--- src/rtl/rx_ring_logger_if.sv ---
// Byte-stream and display bundle between the UART receiver, the ring logger and the FND driver.
// The master drives the receive/control strobes; the slave (logger) drives the display and status.
interface rx_ring_logger_if #(
    parameter int D_WIDTH = 8,
    parameter int A_WIDTH = 4
);
    logic               rx_done;
    logic [D_WIDTH-1:0] rx_data;
    logic               rd_mode;
    logic               rd_step;
    logic               clr;
    logic [D_WIDTH-1:0] fnd_data;
    logic               fnd_valid;
    logic [A_WIDTH:0]   count;
    logic               full;
    logic               empty;
    logic               ovf;

    modport master (
        output rx_done, rx_data, rd_mode, rd_step, clr,
        input  fnd_data, fnd_valid, count, full, empty, ovf
    );

    modport slave (
        input  rx_done, rx_data, rd_mode, rd_step, clr,
        output fnd_data, fnd_valid, count, full, empty, ovf
    );
endinterface

--- src/rtl/rx_ring_logger.sv ---
// Circular byte logger on an inferred simple-dual-port RAM with live echo and
// step-through pop display; pops deliver to fnd_data two edges after the step.
module rx_ring_logger #(
    parameter int D_WIDTH   = 8,
    parameter int A_WIDTH   = 4,
    parameter int OVERWRITE = 0
) (
    input logic             clk,
    input logic             n_rst,
    rx_ring_logger_if.slave bus
);
    localparam logic [A_WIDTH:0]   FULL_CNT = {1'b1, {A_WIDTH{1'b0}}};
    localparam logic [A_WIDTH:0]   CNT_ONE  = 1;
    localparam logic [A_WIDTH-1:0] PTR_ONE  = 1;

    localparam logic [1:0] S_IDLE = 2'd0;
    localparam logic [1:0] S_RD   = 2'd1;
    localparam logic [1:0] S_LAT  = 2'd2;

    logic [D_WIDTH-1:0] mem [2**A_WIDTH];
    logic [D_WIDTH-1:0] rdata_q;

    logic [A_WIDTH-1:0] wptr_q, wptr_d, rptr_q, rptr_d;
    logic [A_WIDTH:0]   count_q, count_d;
    logic [1:0]         state_q, state_d;
    logic               ovf_q, ovf_d;
    logic               fnd_valid_q, fnd_valid_d;
    logic [D_WIDTH-1:0] fnd_data_q, fnd_data_d;

    logic full, empty, pop_acc, wr_acc, wr_over;

    assign full  = (count_q == FULL_CNT);
    assign empty = (count_q == '0);

    // A write into a full buffer is still accepted when a pop frees a slot at the same edge.
    assign pop_acc = !bus.clr && (state_q == S_IDLE) && bus.rd_mode && bus.rd_step && !empty;
    assign wr_acc  = !bus.clr && bus.rx_done && (!full || pop_acc || (OVERWRITE != 0));
    assign wr_over = wr_acc && full && !pop_acc;

    always_comb begin
        wptr_d      = wptr_q;
        rptr_d      = rptr_q;
        count_d     = count_q;
        state_d     = state_q;
        ovf_d       = ovf_q;
        fnd_valid_d = 1'b0;
        fnd_data_d  = fnd_data_q;
        if (bus.clr) begin
            wptr_d     = '0;
            rptr_d     = '0;
            count_d    = '0;
            state_d    = S_IDLE;
            ovf_d      = 1'b0;
            fnd_data_d = '0;
        end else begin
            if (wr_acc)
                wptr_d = wptr_q + PTR_ONE;
            if (pop_acc || wr_over)
                rptr_d = rptr_q + PTR_ONE;
            case ({wr_acc && !wr_over, pop_acc})
                2'b10:   count_d = count_q + CNT_ONE;
                2'b01:   count_d = count_q - CNT_ONE;
                default: count_d = count_q;
            endcase
            if (bus.rx_done && full && !pop_acc)
                ovf_d = 1'b1;
            // A completing pop owns the display even if the switch went back to live mode.
            if (state_q == S_LAT) begin
                fnd_data_d  = rdata_q;
                fnd_valid_d = 1'b1;
            end else if (wr_acc && !bus.rd_mode) begin
                fnd_data_d = bus.rx_data;
            end
            case (state_q)
                S_IDLE:  state_d = pop_acc ? S_RD : S_IDLE;
                S_RD:    state_d = S_LAT;
                S_LAT:   state_d = S_IDLE;
                default: state_d = S_IDLE;
            endcase
        end
    end

    // The pop snapshots the oldest entry at acceptance, before any same-edge write lands.
    always_ff @(posedge clk) begin
        if (wr_acc)
            mem[wptr_q] <= bus.rx_data;
        if (pop_acc)
            rdata_q <= mem[rptr_q];
    end

    always_ff @(posedge clk or negedge n_rst) begin
        if (!n_rst) begin
            wptr_q      <= '0;
            rptr_q      <= '0;
            count_q     <= '0;
            state_q     <= S_IDLE;
            ovf_q       <= 1'b0;
            fnd_valid_q <= 1'b0;
            fnd_data_q  <= '0;
        end else begin
            wptr_q      <= wptr_d;
            rptr_q      <= rptr_d;
            count_q     <= count_d;
            state_q     <= state_d;
            ovf_q       <= ovf_d;
            fnd_valid_q <= fnd_valid_d;
            fnd_data_q  <= fnd_data_d;
        end
    end

    assign bus.fnd_data  = fnd_data_q;
    assign bus.fnd_valid = fnd_valid_q;
    assign bus.count     = count_q;
    assign bus.full      = full;
    assign bus.empty     = empty;
    assign bus.ovf       = ovf_q;
endmodule

--- src/flat_wrapper.sv ---
// flat-port wrapper written by rule: the top's interface ports become plain ports
module rx_ring_logger_flat 
#(
    parameter int D_WIDTH   = 8,
    parameter int A_WIDTH   = 4,
    parameter int OVERWRITE = 0
)
  (clk, n_rst, bus_rx_done, bus_rx_data, bus_rd_mode, bus_rd_step, bus_clr, bus_fnd_data, bus_fnd_valid, bus_count, bus_full, bus_empty, bus_ovf);
  rx_ring_logger_if #(.D_WIDTH(D_WIDTH), .A_WIDTH(A_WIDTH)) bus_i ();
  input logic clk;
  input logic n_rst;
  input wire logic [$bits(bus_i.rx_done)-1:0] bus_rx_done;
  input wire logic [$bits(bus_i.rx_data)-1:0] bus_rx_data;
  input wire logic [$bits(bus_i.rd_mode)-1:0] bus_rd_mode;
  input wire logic [$bits(bus_i.rd_step)-1:0] bus_rd_step;
  input wire logic [$bits(bus_i.clr)-1:0] bus_clr;
  output wire logic [$bits(bus_i.fnd_data)-1:0] bus_fnd_data;
  output wire logic [$bits(bus_i.fnd_valid)-1:0] bus_fnd_valid;
  output wire logic [$bits(bus_i.count)-1:0] bus_count;
  output wire logic [$bits(bus_i.full)-1:0] bus_full;
  output wire logic [$bits(bus_i.empty)-1:0] bus_empty;
  output wire logic [$bits(bus_i.ovf)-1:0] bus_ovf;
  assign bus_i.rx_done = bus_rx_done;
  assign bus_i.rx_data = bus_rx_data;
  assign bus_i.rd_mode = bus_rd_mode;
  assign bus_i.rd_step = bus_rd_step;
  assign bus_i.clr = bus_clr;
  assign bus_fnd_data = bus_i.fnd_data;
  assign bus_fnd_valid = bus_i.fnd_valid;
  assign bus_count = bus_i.count;
  assign bus_full = bus_i.full;
  assign bus_empty = bus_i.empty;
  assign bus_ovf = bus_i.ovf;
  rx_ring_logger #(.D_WIDTH(D_WIDTH), .A_WIDTH(A_WIDTH), .OVERWRITE(OVERWRITE)) u_core (.clk(clk), .n_rst(n_rst), .bus(bus_i));
endmodule
--- config.mk ---
export PLATFORM = asap7
export DESIGN_NAME = rx_ring_logger_flat
export DESIGN_NICKNAME = d
export VERILOG_FILES = /design/src/rtl/rx_ring_logger_if.sv /design/src/rtl/rx_ring_logger.sv /design/src/flat_wrapper.sv
export SDC_FILE = /design/constraint.sdc
export NUM_CORES = 1
export LEC_CHECK = 0
export ABC_AREA = 1
export CAP_MARGIN = 25
export CORE_ASPECT_RATIO = 0.8
export CORE_UTILIZATION = 40
export CORNER = BC
export DETAILED_ROUTE_END_ITERATION = 10
export DONT_BUFFER_PORTS = 1
export GPL_TIMING_DRIVEN = 0
export PLACE_DENSITY = 0.56
export SYNTH_ARGS = -nofsm -noshare
export SYNTH_HDL_FRONTEND = slang
export SYNTH_SLANG_ARGS = --single-unit
--- constraint.sdc ---
# times in ps, capacitances in fF
create_clock -name clk -period 590 [get_ports clk]
set_input_delay 59 -clock clk [delete_from_list [all_inputs] [get_ports clk]]
set_output_delay 59 -clock clk [all_outputs]
set_load 0.5 [all_outputs]
--- asap7_excerpts/config.mk ---
# From asap7/config.mk (excerpt)
# A value set with ?= is a default, which the design's own settings replace.
export DONT_USE_CELLS          = *x1p*_ASAP7* *xp*_ASAP7*
export DONT_USE_CELLS          += SDF* ICG*
export IO_PLACER_H             ?= M4
export IO_PLACER_V             ?= M5
export PLACE_DENSITY ?= 0.60
export MIN_ROUTING_LAYER       ?= M2
export MIN_CLK_ROUTING_LAYER   ?= M4
export MAX_ROUTING_LAYER       ?= M7
--- asap7_excerpts/tech.lef ---
# From asap7/lef/asap7_tech_1x_201209.lef (excerpt)
LAYER M2
  TYPE ROUTING ;
  DIRECTION HORIZONTAL ;
  WIDTH 0.018 ;
  PITCH 0.045 0.036 ;
END M2
LAYER M3
  TYPE ROUTING ;
  DIRECTION VERTICAL ;
  PITCH 0.036 ;
  WIDTH 0.018 ;
END M3
LAYER M4
  TYPE ROUTING ;
  DIRECTION HORIZONTAL ;
  PITCH 0.048 ;
  WIDTH 0.024 ;
END M4
LAYER M5
  TYPE ROUTING ;
  DIRECTION VERTICAL ;
  PITCH 0.048 ;
  WIDTH 0.024 ;
END M5
LAYER M6
  TYPE ROUTING ;
  DIRECTION HORIZONTAL ;
  PITCH 0.064 ;
  WIDTH 0.032 ;
END M6
LAYER M7
  TYPE ROUTING ;
  DIRECTION VERTICAL ;
  PITCH 0.064 ;
  WIDTH 0.032 ;
  TYPE ROUTING ;
  DIRECTION VERTICAL ;
END M7
# From asap7/lef/asap7sc7p5t_28_R_1x_220121a.lef (excerpt)
SITE asap7sc7p5t
  CLASS CORE ;
  SIZE 0.054 BY 0.270 ;
END asap7sc7p5t
--- asap7_excerpts/setRC.tcl ---
# From asap7/setRC.tcl (excerpt)
# kohm/um and fF/um, for estimates until the routed wires are extracted.
set_layer_rc -layer M2 -resistance 4.62311E-02 -capacitance 1.84542E-01
set_layer_rc -layer M3 -resistance 3.63251E-02 -capacitance 1.53955E-01
set_layer_rc -layer M4 -resistance 2.03083E-02 -capacitance 1.89434E-01
set_layer_rc -layer M5 -resistance 1.93005E-02 -capacitance 1.71593E-01
set_layer_rc -layer M6 -resistance 1.18619E-02 -capacitance 1.76146E-01
set_layer_rc -layer M7 -resistance 1.25311E-02 -capacitance 1.47030E-01
set_wire_rc -signal -resistance 3.23151E-02 -capacitance 1.73323E-01
set_wire_rc -clock -resistance 5.13971E-02 -capacitance 1.44549E-01
--- asap7_excerpts/cells.lib ---
/* Parts of the Liberty data used for synthesis and timing (excerpt, values as in the source). It
   holds, for a selection of cell families, the type with the most instances after synthesis (run
   1). Some cells of the worst setup path after layout (run 1) are included. Delay tables are given
   for some arcs of that path, cut to the rows and columns near its slews and loads. All files have
   the units and conditions of the first. Other cells, attributes and tables are omitted. */
/* asap7/lib/NLDM/asap7sc7p5t_AO_RVT_FF_nldm_211120.lib.gz */
library (asap7sc7p5t_AO_RVT_FF_nldm_211120) {
  delay_model : table_lookup;
  capacitive_load_unit (1,ff);
  leakage_power_unit : "1pW";
  time_unit : "1ps";
  voltage_unit : "1V";
  input_threshold_pct_fall : 50;
  input_threshold_pct_rise : 50;
  nom_temperature : 0;
  nom_voltage : 0.77;
  output_threshold_pct_fall : 50;
  output_threshold_pct_rise : 50;
  slew_lower_threshold_pct_fall : 10;
  slew_lower_threshold_pct_rise : 10;
  slew_upper_threshold_pct_fall : 90;
  slew_upper_threshold_pct_rise : 90;
  operating_conditions (PVT_0P77V_0C) {
    process : 1;
    temperature : 0;
    voltage : 0.77;
  }
  cell (AO21x1_ASAP7_75t_R) {
    area : 0.08748;
    leakage_power () {
      value : 82.0151;
    }
    pin (Y) {
      direction : output;
      function : "(A1 * A2) + (B)";
    }
    pin (A1) {
      direction : input;
      capacitance : 0.620008;
      rise_capacitance : 0.620008;
      fall_capacitance : 0.611597;
    }
    pin (A2) {
      direction : input;
      capacitance : 0.634173;
      rise_capacitance : 0.634173;
      fall_capacitance : 0.634001;
    }
    pin (B) {
      direction : input;
      capacitance : 0.634463;
      rise_capacitance : 0.626818;
      fall_capacitance : 0.634463;
    }
  }
}
/* asap7/lib/NLDM/asap7sc7p5t_INVBUF_RVT_FF_nldm_220122.lib.gz */
library (asap7sc7p5t_INVBUF_RVT_FF_nldm_211120) {
  lu_table_template (delay_template_7x7_x1) {
    variable_1 : input_net_transition;
    variable_2 : total_output_net_capacitance;
  }
  cell (BUFx6f_ASAP7_75t_R) {
    area : 0.1458;
    pin (Y) {
      direction : output;
      function : "A";
      timing () {
        related_pin : "A";
        timing_sense : positive_unate;
        timing_type : combinational;
        cell_fall (delay_template_7x7_x1) {
          index_1 ("10, 20, 40, 80");
          index_2 ("2.88, 5.76, 11.52, 23.04");
          values ( \
            "13.3651, 14.9841, 17.745, 22.5971", \
            "16.4406, 18.0847, 20.795, 25.6444", \
            "20.8547, 22.59, 25.426, 30.38", \
            "27.0463, 28.9333, 31.9833, 37.1106" \
          );
        }
      }
    }
    pin (A) {
      direction : input;
      capacitance : 1.33316;
      rise_capacitance : 1.33316;
      fall_capacitance : 1.32962;
    }
  }
}
/* asap7/lib/NLDM/asap7sc7p5t_OA_RVT_FF_nldm_211120.lib.gz */
library (asap7sc7p5t_OA_RVT_FF_nldm_211120) {
  lu_table_template (delay_template_7x7_x1) {
    variable_1 : input_net_transition;
    variable_2 : total_output_net_capacitance;
  }
  cell (OA21x2_ASAP7_75t_R) {
    area : 0.10206;
    leakage_power () {
      value : 118.393;
    }
    pin (Y) {
      direction : output;
      function : "(A1 * B) + (A2 * B)";
    }
    pin (A1) {
      direction : input;
      capacitance : 0.618357;
      rise_capacitance : 0.61012;
      fall_capacitance : 0.618357;
    }
    pin (A2) {
      direction : input;
      capacitance : 0.64849;
      rise_capacitance : 0.64849;
      fall_capacitance : 0.648421;
    }
    pin (B) {
      direction : input;
      capacitance : 0.636321;
      rise_capacitance : 0.636321;
      fall_capacitance : 0.629252;
    }
  }
  cell (OAI21x1_ASAP7_75t_R) {
    area : 0.11664;
    pin (Y) {
      direction : output;
      function : "(!A1 * !A2) + (!B)";
      timing () {
        related_pin : "A2";
        timing_sense : negative_unate;
        timing_type : combinational;
        cell_fall (delay_template_7x7_x1) {
          index_1 ("10, 20");
          index_2 ("5.76, 11.52");
          values ( \
            "17.3292, 28.7951", \
            "19.3591, 30.8321" \
          );
        }
      }
    }
    pin (A1) {
      direction : input;
      capacitance : 1.23921;
      rise_capacitance : 1.23921;
      fall_capacitance : 1.22492;
    }
    pin (A2) {
      direction : input;
      capacitance : 1.07892;
      rise_capacitance : 1.07761;
      fall_capacitance : 1.07892;
    }
    pin (B) {
      direction : input;
      capacitance : 1.37889;
      rise_capacitance : 1.37827;
      fall_capacitance : 1.37889;
    }
  }
}
/* asap7/lib/NLDM/asap7sc7p5t_SIMPLE_RVT_FF_nldm_211120.lib.gz */
library (asap7sc7p5t_SIMPLE_RVT_FF_nldm_250407) {
  lu_table_template (delay_template_7x7) {
    variable_1 : input_net_transition;
    variable_2 : total_output_net_capacitance;
  }
  cell (AND2x4_ASAP7_75t_R) {
    area : 0.1458;
    pin (Y) {
      direction : output;
      function : "(A * B)";
      timing () {
        related_pin : "A";
        timing_sense : positive_unate;
        timing_type : combinational;
        cell_rise (delay_template_7x7) {
          index_1 ("20, 40");
          index_2 ("2.88, 5.76, 11.52");
          values ( \
            "16.8354, 19.3491, 23.6948", \
            "19.2631, 21.8257, 26.2379" \
          );
        }
      }
    }
    pin (A) {
      direction : input;
      capacitance : 1.12829;
      rise_capacitance : 1.12829;
      fall_capacitance : 1.10568;
    }
    pin (B) {
      direction : input;
      capacitance : 1.0873;
      rise_capacitance : 1.08537;
      fall_capacitance : 1.0873;
    }
  }
  cell (NAND2x1_ASAP7_75t_R) {
    area : 0.08748;
    cell_leakage_power : 73.0228;
    leakage_power () {
      value : 73.0228;
    }
    pin (Y) {
      direction : output;
      function : "(!A) + (!B)";
    }
    pin (A) {
      direction : input;
      capacitance : 1.07898;
      rise_capacitance : 1.07898;
      fall_capacitance : 1.04531;
    }
    pin (B) {
      direction : input;
      capacitance : 1.08055;
      rise_capacitance : 1.07894;
      fall_capacitance : 1.08055;
    }
  }
  cell (NAND2x2_ASAP7_75t_R) {
    area : 0.1458;
    pin (Y) {
      direction : output;
      function : "(!A) + (!B)";
      timing () {
        related_pin : "B";
        timing_sense : negative_unate;
        timing_type : combinational;
        cell_fall (delay_template_7x7) {
          index_1 ("20, 40");
          index_2 ("5.76, 11.52");
          values ( \
            "13.9841, 20.1783", \
            "17.5801, 25.558" \
          );
        }
      }
    }
    pin (A) {
      direction : input;
      capacitance : 2.09909;
      rise_capacitance : 2.09909;
      fall_capacitance : 2.03619;
    }
    pin (B) {
      direction : input;
      capacitance : 2.22176;
      rise_capacitance : 2.21795;
      fall_capacitance : 2.22176;
    }
  }
}
/* asap7/lib/NLDM/asap7sc7p5t_SEQ_RVT_FF_nldm_220123.lib */
library (asap7sc7p5t_SEQ_RVT_FF_nldm_220123) {
  cell (DFFHQNx1_ASAP7_75t_R) {
    area : 0.2916;
    leakage_power () {
      value : 150.698;
    }
    pin (QN) {
      direction : output;
      function : "IQN";
    }
    pin (CLK) {
      direction : input;
      capacitance : 0.52201;
      rise_capacitance : 0.517449;
      fall_capacitance : 0.52201;
    }
    pin (D) {
      direction : input;
      capacitance : 0.62135;
      rise_capacitance : 0.62135;
      fall_capacitance : 0.619256;
    }
    ff (IQN,IQNN) {
      clocked_on : "CLK";
      next_state : "!D";
    }
  }
}
* Cells and area after synthesis (run 1), for the excerpt's cell types
** Cells by type
- DFFHQNx1 :: number 136, total area 39.658 um^2
- AO21x1 :: number 110, total area 9.623 um^2
- NAND2x1 :: number 106, total area 9.273 um^2
- OA21x2 :: number 100, total area 10.206 um^2
- OAI21x1 :: number 48, total area 5.599 um^2
- NAND2x2 :: number 19, total area 2.770 um^2
- BUFx6f :: number 14, total area 2.041 um^2
- AND2x4 :: number 2, total area 0.292 um^2
- types not in the excerpt (28) :: number 330, total area 35.634 um^2
- total :: number 865, total area 115.095 um^2

* Worst setup path after layout (run 1), arc by arc
With extracted wires. A load is pins plus wire; the timer also models wire resistance, so a delay can differ from the table's value at that load.
** Launch
- Path kind :: register to register
- Clock arrival at the launching flip-flop :: 63.5 ps
** Arc by arc
- DFFASRHQNx1 :: arc CLK->QN, edges rise->fall, wire delay to the input 0.0 ps, input transition 13.9 ps, load capacitance 7.86 fF, cell delay 63.9 ps
- NAND2x2 :: arc A->Y, edges fall->rise, wire delay to the input 1.2 ps, input transition 53.5 ps, load capacitance 5.25 fF, cell delay 26.4 ps
- NOR2x2 :: arc A->Y, edges rise->fall, wire delay to the input 0.8 ps, input transition 31.1 ps, load capacitance 3.47 fF, cell delay 16.0 ps
- NAND2x2 :: arc B->Y, edges fall->rise, wire delay to the input 0.2 ps, input transition 18.0 ps, load capacitance 2.66 fF, cell delay 11.9 ps
- OAI21x1 :: arc A2->Y, edges rise->fall, wire delay to the input 0.2 ps, input transition 16.5 ps, load capacitance 8.26 fF, cell delay 23.0 ps
- NOR2x2 :: arc B->Y, edges fall->rise, wire delay to the input 1.0 ps, input transition 44.8 ps, load capacitance 3.25 fF, cell delay 16.5 ps
- AND2x4 :: arc A->Y, edges rise->rise, wire delay to the input 0.2 ps, input transition 21.6 ps, load capacitance 10.80 fF, cell delay 21.9 ps
- NAND2x2 :: arc B->Y, edges rise->fall, wire delay to the input 3.4 ps, input transition 24.6 ps, load capacitance 9.26 fF, cell delay 17.6 ps
- BUFx6f :: arc A->Y, edges fall->fall, wire delay to the input 2.7 ps, input transition 31.2 ps, load capacitance 8.76 fF, cell delay 21.8 ps
- NAND2x1 :: arc B->Y, edges fall->rise, wire delay to the input 0.6 ps, input transition 12.2 ps, load capacitance 0.73 fF, cell delay 8.3 ps
- OA21x2 :: arc B->Y, edges rise->rise, wire delay to the input 0.1 ps, input transition 12.6 ps, load capacitance 0.84 fF, cell delay 16.5 ps
** End of the path
- Arrival :: 318.0 ps
- Data required time :: 644.1 ps
- Slack :: 326.1 ps

==> results of run 1 <==
-- what timing repair did --
| item | 4_1_cts | 5_1_grt |
|---|---|---|
| endpoints found under the hold margin | 25 | 1 |
| setup endpoints to repair | 0 | 0 |
| hold buffers | 1 | 1 |
-- through the flow --
stage	util [%]	setup WS [ps]	hold WS [ps]
floorplan	-	345	41.6
global route	44.5	317	3.53
CTS	44.5	328	1.02
detailed placement	42.5	326	42.7
finish	44.5	326	3.67
global placement	42.5	327	42.8
-- layer usage --
| metal | up-vias | GRT usage [%] | share of wire [%] |
|---|---|---|---|
| M1 | 2900 | - | - |
| M2 | 4272 | 24.3 | 47 |
| M3 | 282 | 17.0 | 46 |
| M4 | 32 | 2.26 | 6.1 |
| M5 | 0 | 1.40 | 1.2 |
| M6 | 0 | 0 | 0 |
| M7 | - | 0 | 0 |
-- Yosys cell counts --
master,n
AND2x2,2
AND2x4,2
AND3x1,5
AND3x4,1
AO21x1,110
AO21x2,5
AO221x1,16
AO22x1,8
AOI21x1,45
AOI221x1,1
BUFx2,32
BUFx3,5
BUFx4f,1
BUFx6f,14
DFFASRHQNx1,25
DFFHQNx1,136
FAx1,2
INVx1,97
INVx2,8
INVx3,1
NAND2x1,106
NAND2x2,19
NAND3x1,1
NAND3x2,1
NOR2x1,57
NOR2x2,6
NOR3x1,2
NOR3x2,1
OA21x2,100
OAI21x1,48
OAI22x1,3
OR2x2,1
OR4x1,1
TIEHIx1,1
XNOR2x2,1
XOR2x2,1
-- layout make-up --
| class | instances | area, um2 | share of cell area (%) |
|---|---|---|---|
| Sequential cell | 161 | 49.1 | 39.3 |
| Clock inverter | 12 | 1.59 | 1.27 |
| Inverter | 106 | 4.78 | 3.83 |
| Multi-Input combinational cell | 545 | 56.2 | 45.0 |
| Tie cell | 25 | 1.09 | 0.876 |
| Tap cell | 110 | 3.21 | 2.57 |
| Timing Repair Buffer | 2 | 0.146 | 0.117 |
| Buffer | 52 | 4.93 | 3.95 |
| Clock buffer | 20 | 3.79 | 3.04 |
-- report_power, final --
part | switching (W) | total, W | internal (W)
Combinational | 0.000135 | 0.000246 | 0.000111
Clock | 0.000182 | 0.000374 | 0.000192
Sequential | 0.0000350 | 0.000507 | 0.000471
Total | 0.000352 | 0.00113 | 0.000774
-- how the worst max path moves through the flow --
stage,endpoint,slack [ps],cells past startpoint
2_1_floorplan,u_core.bus.count[4],345,10
3_3_place_gp,u_core.mem[6][7],327,10
3_5_place_dp,u_core.mem[6][7],326,10
4_1_cts,u_core.mem[0][6],328,10
5_1_grt,u_core.mem[0][6],317,10
6_report,u_core.mem[0][5],326,10
-- worst register-to-register path: stages (launching register included) --
cell,delay (ps)
DFFASRHQNx1,64
NAND2x2,28
NOR2x2,17
NAND2x2,12
OAI21x1,23
NOR2x2,18
AND2x4,22
NAND2x2,21
BUFx6f,25
NAND2x1,9
OA21x2,17
-- registers in the layout (all words and copies together), names as in the netlist --
signal                flops
u_core.bus.count          5
u_core.bus.fnd_data       8
u_core.bus.fnd_valid      1
u_core.bus.ovf            1
u_core.mem              128
u_core.rdata_q            8
u_core.rptr_q             4
u_core.state_q            2
u_core.wptr_q             4
-- cells by family after synthesis --
group / count (synthesis)
flops: 161
xor+xnor: 2
compound gates: 336
simple gates: 205
buf+inv: 158
fa+ha+maj: 2
other cells: 1
==> results.env, run 1 <==
ROUTE.DETAILED.VIAS_PER_INST=7.25
REQUIRED_TIME_REPORTED_FOR_THE_CRITICAL_PATH_ENDPOINT_PS=644
PLACE.DETAILED.HPWL_MM=1.91
TIMING.FINAL.SETUP_VIOLATIONS=0
CLK_PIN_SLEW_PS=15
CLOCK_TREE_FROM_TRITONCTS='built'
STD_CELL_ROWS=55
FIRST_ITER_VIOLATIONS=148
WL_M4_UM=163
CRITICAL_PATH.MAX_FANOUT=10
GLOBALROUTETOTALUTIL_PCT=9.18
CLOCK-SKEW-FINAL_PS=4.23
WORST-R2R-CELL-COUNT=10
POSTPLACECELLAREA_UM2=119
SYNTH-SEQ-AREA-SHARE_PCT=42.7
WORST-PATH-BUF-INV=1
POWER-PER-CELL-AREA_mW_PER_MM2=9020
SYNTH_FA_HA_AREA_SHARE_PCT=0.355
MOST-COMMON-LAYOUT-CELLS='DFFHQNx1, AO21x1, NAND2x1'
CTS_BUFFERS=17
DIE_H_UM=17.2
YS_SEQ_ELEMENTS=161
SYNTH_COMB_AREA_LEADER='compound AO/OA/AOI/OAI gates'
FIRST_GLOBAL_VIAS=6653
TOTAL_POWER_W=0.00113
SUM_OF_M3_WIRE_SEGMENT_LENGTHS_AFTER_DETAILED_ROUTING_MM=1.23
SYNTH_AREA_PER_CELL_UM2=0.133
HOLD_VIOL=0
INITIAL_CORE_UTIL_PCT=41.0
FINALSETUPTNS_PS=0
SYNTH_AREA_LEADER_CELL='DFFHQNx1'
INSTANCES_NO_FILL=1033
SYNTH_CELL_TYPES=36
POWER_LEAKAGE_nW=80.0
FP.DIEW_UM=21.0
POST_SYNTH_XOR_AREA_FRACTION_PCT=0.279
DRT_WL_TOTAL_MM=2.67
NNETSFINAL=926
FIRST_PASS_ITERS=5
NETLIST.AREA_LEADER.SHARE_PCT=34.5
FINAL_COMMON_CELL='DFFHQNx1'
WORST_SKEW_PAIR.LATE_LATENCY_PS=64
OUTCOME='complete, no violations'
YS.WARNINGS.COUNT=1
REPORT.FINAL.SLEW_VIOL_COUNT=0
HOLDCRITPATHCLASS='in2async'
COREAREA_UM2=281
VDD_IR_DROP_MAX_V=0.00214
PORT_BUFFERS=0
CLOCK_TREE.BUFFER_DEPTH=2
CRITPATHCAPTURETYPE='flip-flop'
ANT_NETS=0
SYN-INSTANCE-COUNT=865
MAXIMUM_SINGLE_STAGE_DELAY_ON_THE_CRITICAL_PATH_PS=64
DETAIL_ROUTE.WIRELENGTH.M2_MM=1.25
GRT_SETUP_UNREPAIRED='no'
POSTLAYOUTCELLAREA_UM2=125
MAXCLOCKFREQUENCY_MHz=3790
FILLER_CELL_COUNT=1469
NUM_VIAS=7486
DRC=0
CTSRESIZECOUNT=0
PLACED_CELLS_INCL_TAPS=999
CTS_NUM_SINKS=161
WORST_TRAN_PIN_VALUE_PS=105
DRIVE_GT1_SHARE_PCT=25.5
RR_STARTPOINT='u_core.bus.count[0]'
SYNTH-SIMPLE-AREA-SHARE_PCT=17.6
DIE_AREA_UM2=360
WORST_PATH_MOST_REPEATED_CELL='NAND2x2'
COMPOUND_GATE_FRACTION_OF_SYNTH_AREA_PCT=30.6
SYNTH.TOP_CELLS.BY_AREA='DFFHQNx1, OA21x2, AO21x1'
PIN_COUNT=31
CTS_ROOT_BUFFER='BUFx4'
SLEW-LIMIT-HEADROOM_PCT=67.3
REG2REG_TO='u_core.mem[0][5]'
RRSETUPSLACK_PS=326
FINALWORSTPATHREQUIREDPERIOD_PS=264
OVERALL_OVERFLOW_REMAINING_AFTER_GLOBAL_ROUTE=0
CLOCK_TREE.HTREE_LEVEL_COUNT=4
PATH_CELLS='NAND2x2 > NOR2x2 > NAND2x2 > OAI21x1 > NOR2x2 > AND2x4 > NAND2x2 > BUFx6f > NAND2x1 > OA21x2'
FIN_CRIT_SH_PCT=44.7
MAXIMUM_NUMBER_OF_PINS_ON_ONE_NET_BEFORE_GLOBAL_ROUTE_REPAIR=26
PLACE_CONGESTION=0.553
AVGROUTEDWIREPERCELL_UM=2.58
TIMING.SETUP.CRITICAL_PATH_CLASS='reg2reg'
STARTPOINT_TYPE='flip-flop'
POST-CTS-SETUP-BUFFERS=0
CRIT_ARRIVAL_PS=318
CRITPATHLAUNCH='u_core.bus.count[0]'
SYN_AREA_UM2=115
TIMING.CRITICAL_PATH.SLOWEST_STAGE_CELL='DFFASRHQNx1'
MAX_CAP_VIOLATIONS=0
N_ANTENNA_CELL=0
FIRST_PASS_GRT_WIRE_LENGTH_MM=3.98
PATH_DELAY_FAMILY='simple AND/OR/NAND/NOR gates'
SYN2LAYOUT_AREA_GROWTH_PCT=8.50
Note: power is estimated with default switching activity, not from simulation.
==> run 2: changes to the inputs <==
--- a/config.mk
+++ b/config.mk
@@ -13,7 +13,7 @@
 export DETAILED_ROUTE_END_ITERATION = 10
 export DONT_BUFFER_PORTS = 1
 export GPL_TIMING_DRIVEN = 0
-export PLACE_DENSITY = 0.56
+export PLACE_DENSITY = 0.58
 export SYNTH_ARGS = -nofsm -noshare
 export SYNTH_HDL_FRONTEND = slang
 export SYNTH_SLANG_ARGS = --single-unit
==> constraint.sdc (replaced) <==
# times in ps, capacitances in fF
create_clock -name clk -period 230 [get_ports clk]
set_input_delay 23 -clock clk [delete_from_list [all_inputs] [get_ports clk]]
set_output_delay 23 -clock clk [all_outputs]
set_load 0.5 [all_outputs]
==> run 2 against run 1 <==
Sequential share of layout area down 2.1 points. Utilization up 2.5 points. Sequential power rose to 2.5 times the previous value. Hold slack worse by 1.5 ps. Die area unchanged. Non-clock buffer count up 56. Combinational power rose to 2.9 times the previous value. Count of clock-buffer cells in the layout up 6. First-iteration DRC count up 40%.
==> results.env, run 2 (synthesized netlist as in run 1, its figures left out) <==
INITIAL_CORE_UTIL_PCT=41.0
CTS_NUM_SINKS=161
WORST_SKEW_PAIR.LATE_LATENCY_PS=64
PLACED_CELLS_INCL_TAPS=999
CLK_PIN_SLEW_PS=15
REPORT.FINAL.SLEW_VIOL_COUNT=0
MAX_CAP_VIOLATIONS=0
SLEW-LIMIT-HEADROOM_PCT=68.8
HOLD_SLACK_PS=2.21
DIE_AREA_UM2=360
MOST-COMMON-LAYOUT-CELLS='DFFHQNx1, AO21x1, NAND2x1'
PATH_CELLS='NAND2x2 > NOR2x2 > NAND2x1 > NAND3x1 > FAx1 > OR2x2 > OAI21x1 > NAND2x1 > NOR3x1 > NOR2x1'
DRT_WL_TOTAL_MM=2.71
TIMING.CRITICAL_PATH.SLOWEST_STAGE_CELL='DFFASRHQNx1'
VDD_IR_DROP_MAX_V=0.00781
AVGROUTEDWIREPERCELL_UM=2.49
CTS_ROOT_BUFFER='BUFx4'
FIN_WS_PS=1.36
STARTPOINT_TYPE='flip-flop'
REQUIRED_TIME_REPORTED_FOR_THE_CRITICAL_PATH_ENDPOINT_PS=279
GLOBALROUTETOTALUTIL_PCT=9.25
PLACE_CONGESTION=0.566
MAXIMUM_NUMBER_OF_PINS_ON_ONE_NET_BEFORE_GLOBAL_ROUTE_REPAIR=26
CRITICAL_PATH.MAX_FANOUT=3
MAXCLOCKFREQUENCY_MHz=4370
FINALWORSTPATHREQUIREDPERIOD_PS=229
FIN_CRIT_SH_PCT=99.4
WORST-PATH-BUF-INV=0
NUM_VIAS=7743
CLOCK_TREE_FROM_TRITONCTS='built'
FINALSETUPTNS_PS=0
PORT_BUFFERS=0
INSTANCES_NO_FILL=1089
CLOCK_TREE.BUFFER_DEPTH=2
PIN_COUNT=31
FINAL_COMMON_CELL='DFFHQNx1'
DRIVE_GT1_SHARE_PCT=29.8
TIMING.FINAL.SETUP_VIOLATIONS=0
SYN2LAYOUT_AREA_GROWTH_PCT=14.5
LARGEST_REGISTER_FF_COUNT=128
CLOCK-SKEW-FINAL_PS=4.32
CRITPATHCAPTURETYPE='flip-flop'
WORST_PATH_MOST_REPEATED_CELL='NAND2x1'
POWER-PER-CELL-AREA_mW_PER_MM2=24500
HOLD_VIOL=0
DIE_H_UM=17.2
MAXIMUM_SINGLE_STAGE_DELAY_ON_THE_CRITICAL_PATH_PS=49
FP.DIEW_UM=21.0
FIRST_ITER_VIOLATIONS=207
N_ANTENNA_CELL=0
FIRST_PASS_GRT_WIRE_LENGTH_MM=4.01
SUM_OF_M3_WIRE_SEGMENT_LENGTHS_AFTER_DETAILED_ROUTING_MM=1.26
DETAIL_ROUTE.WIRELENGTH.M2_MM=1.24
STD_CELL_ROWS=55
DPL_WORST_SLACK_PS=-26.1
HOLDCRITPATHCLASS='in2reg'
NNETSFINAL=982
DRC=0
OUTCOME='complete, no violations'
FIN_UTIL_PCT=47.0
POWER_LEAKAGE_nW=89.7
FIRST_GLOBAL_VIAS=6889
CRIT_ARRIVAL_PS=277
ROUTE.DETAILED.VIAS_PER_INST=7.11
FIRST_PASS_ITERS=4
PATH_DELAY_FAMILY='simple AND/OR/NAND/NOR gates'
TIMING.SETUP.CRITICAL_PATH_CLASS='reg2reg'
GRT_SETUP_UNREPAIRED='yes'
OVERALL_OVERFLOW_REMAINING_AFTER_GLOBAL_ROUTE=0
FILLER_CELL_COUNT=1488
ANT_NETS=0
CLOCK_TREE.HTREE_LEVEL_COUNT=4
CTS_BUFFERS=17
WORST_TRAN_PIN_VALUE_PS=99.9
COREAREA_UM2=281
REGMOSTFLOPS='u_core.mem'
WL_M4_UM=176
PLACE.DETAILED.HPWL_MM=1.90
[run 2: cell types whose count changed in the layout (fill, tap and decap cells not counted), moves of 3 or more]
| cell | delta |
|---|---|
| INVx3 | +3 |
| BUFx24 | +6 |
| BUFx3 | +24 |
| BUFx2 | +21 |
| BUFx6f | +9 |
| INVx5 | -6 |
[run 2: timing repair]
| action | in CTS | in global routing |
|---|---|---|
| hold endpoints to repair | 102 | 0 |
| gates cloned | 0 | 0 |
| gates resized for setup | 1 | 2 |
| pin swaps | 9 | 12 |
| setup buffers | 19 | 17 |
| endpoints found under the setup margin | 144 | 47 |
| hold buffers | 25 | 0 |
[run 2: report_power, final]
part	switching (W)	internal (W)	leakage (nW)
clock	0.000447	0.000796	6.52
combinational	0.000374	0.000328	61.4
sequential	0.0000717	0.00121	21.8
total	0.000893	0.00233	89.7
[run 2: worst min-delay path, cell delays in order]
cell	delay, ps
BUFx2	10
BUFx2	23
OA21x2	21
[run 2: layout make-up]
cell class / count / area [um2] / area share [%]
multi-input combinational: 545 / 56.2 / 42.6
sequential: 161 / 49.1 / 37.3
clock buffer: 26 / 6.27 / 4.76
timing repair buffer: 60 / 5.42 / 4.12
buffer: 50 / 5.15 / 3.90
inverter: 106 / 4.81 / 3.65
tap: 110 / 3.21 / 2.43
tie: 25 / 1.09 / 0.830
clock inverter: 6 / 0.510 / 0.387
[run 2: worst paths after layout]
kind	start	end	slack, ps	cells after the start
worst max-delay path	u_core.bus.count[2]	u_core.bus.count[4]	1	10
worst min-delay path	bus_rx_data[2]	u_core.mem[12][2]	2	3
worst max register to register	u_core.bus.count[2]	u_core.bus.count[4]	1	10
worst min register to register	u_core.mem[1][1]	u_core.mem[1][1]	44	2
max in group asynchronous	n_rst	u_core.bus.count[3]	200	4
min in group asynchronous	n_rst	u_core.bus.fnd_data[2]	2	4
[run 2: per-stage QoR]
step / instance area, um2 / total power [W]
finish: 132 / 0.00323
global route: 132 / 0.00330
global placement: 120 / 0.00196
floorplan: 116 / 0.00189
detailed placement: 120 / 0.00196
CTS: 130 / 0.00323
[run 2: metal layers]
metal / GRT usage [%] / vias up / share of wire [%]
M7: 0 / - / 0
M3: 17.5 / 287 / 46
M5: 1.13 / 0 / 1.1
M6: 0 / 0 / 0
M4: 2.61 / 31 / 6.5
M1: - / 3012 / -
M2: 24.1 / 4413 / 46
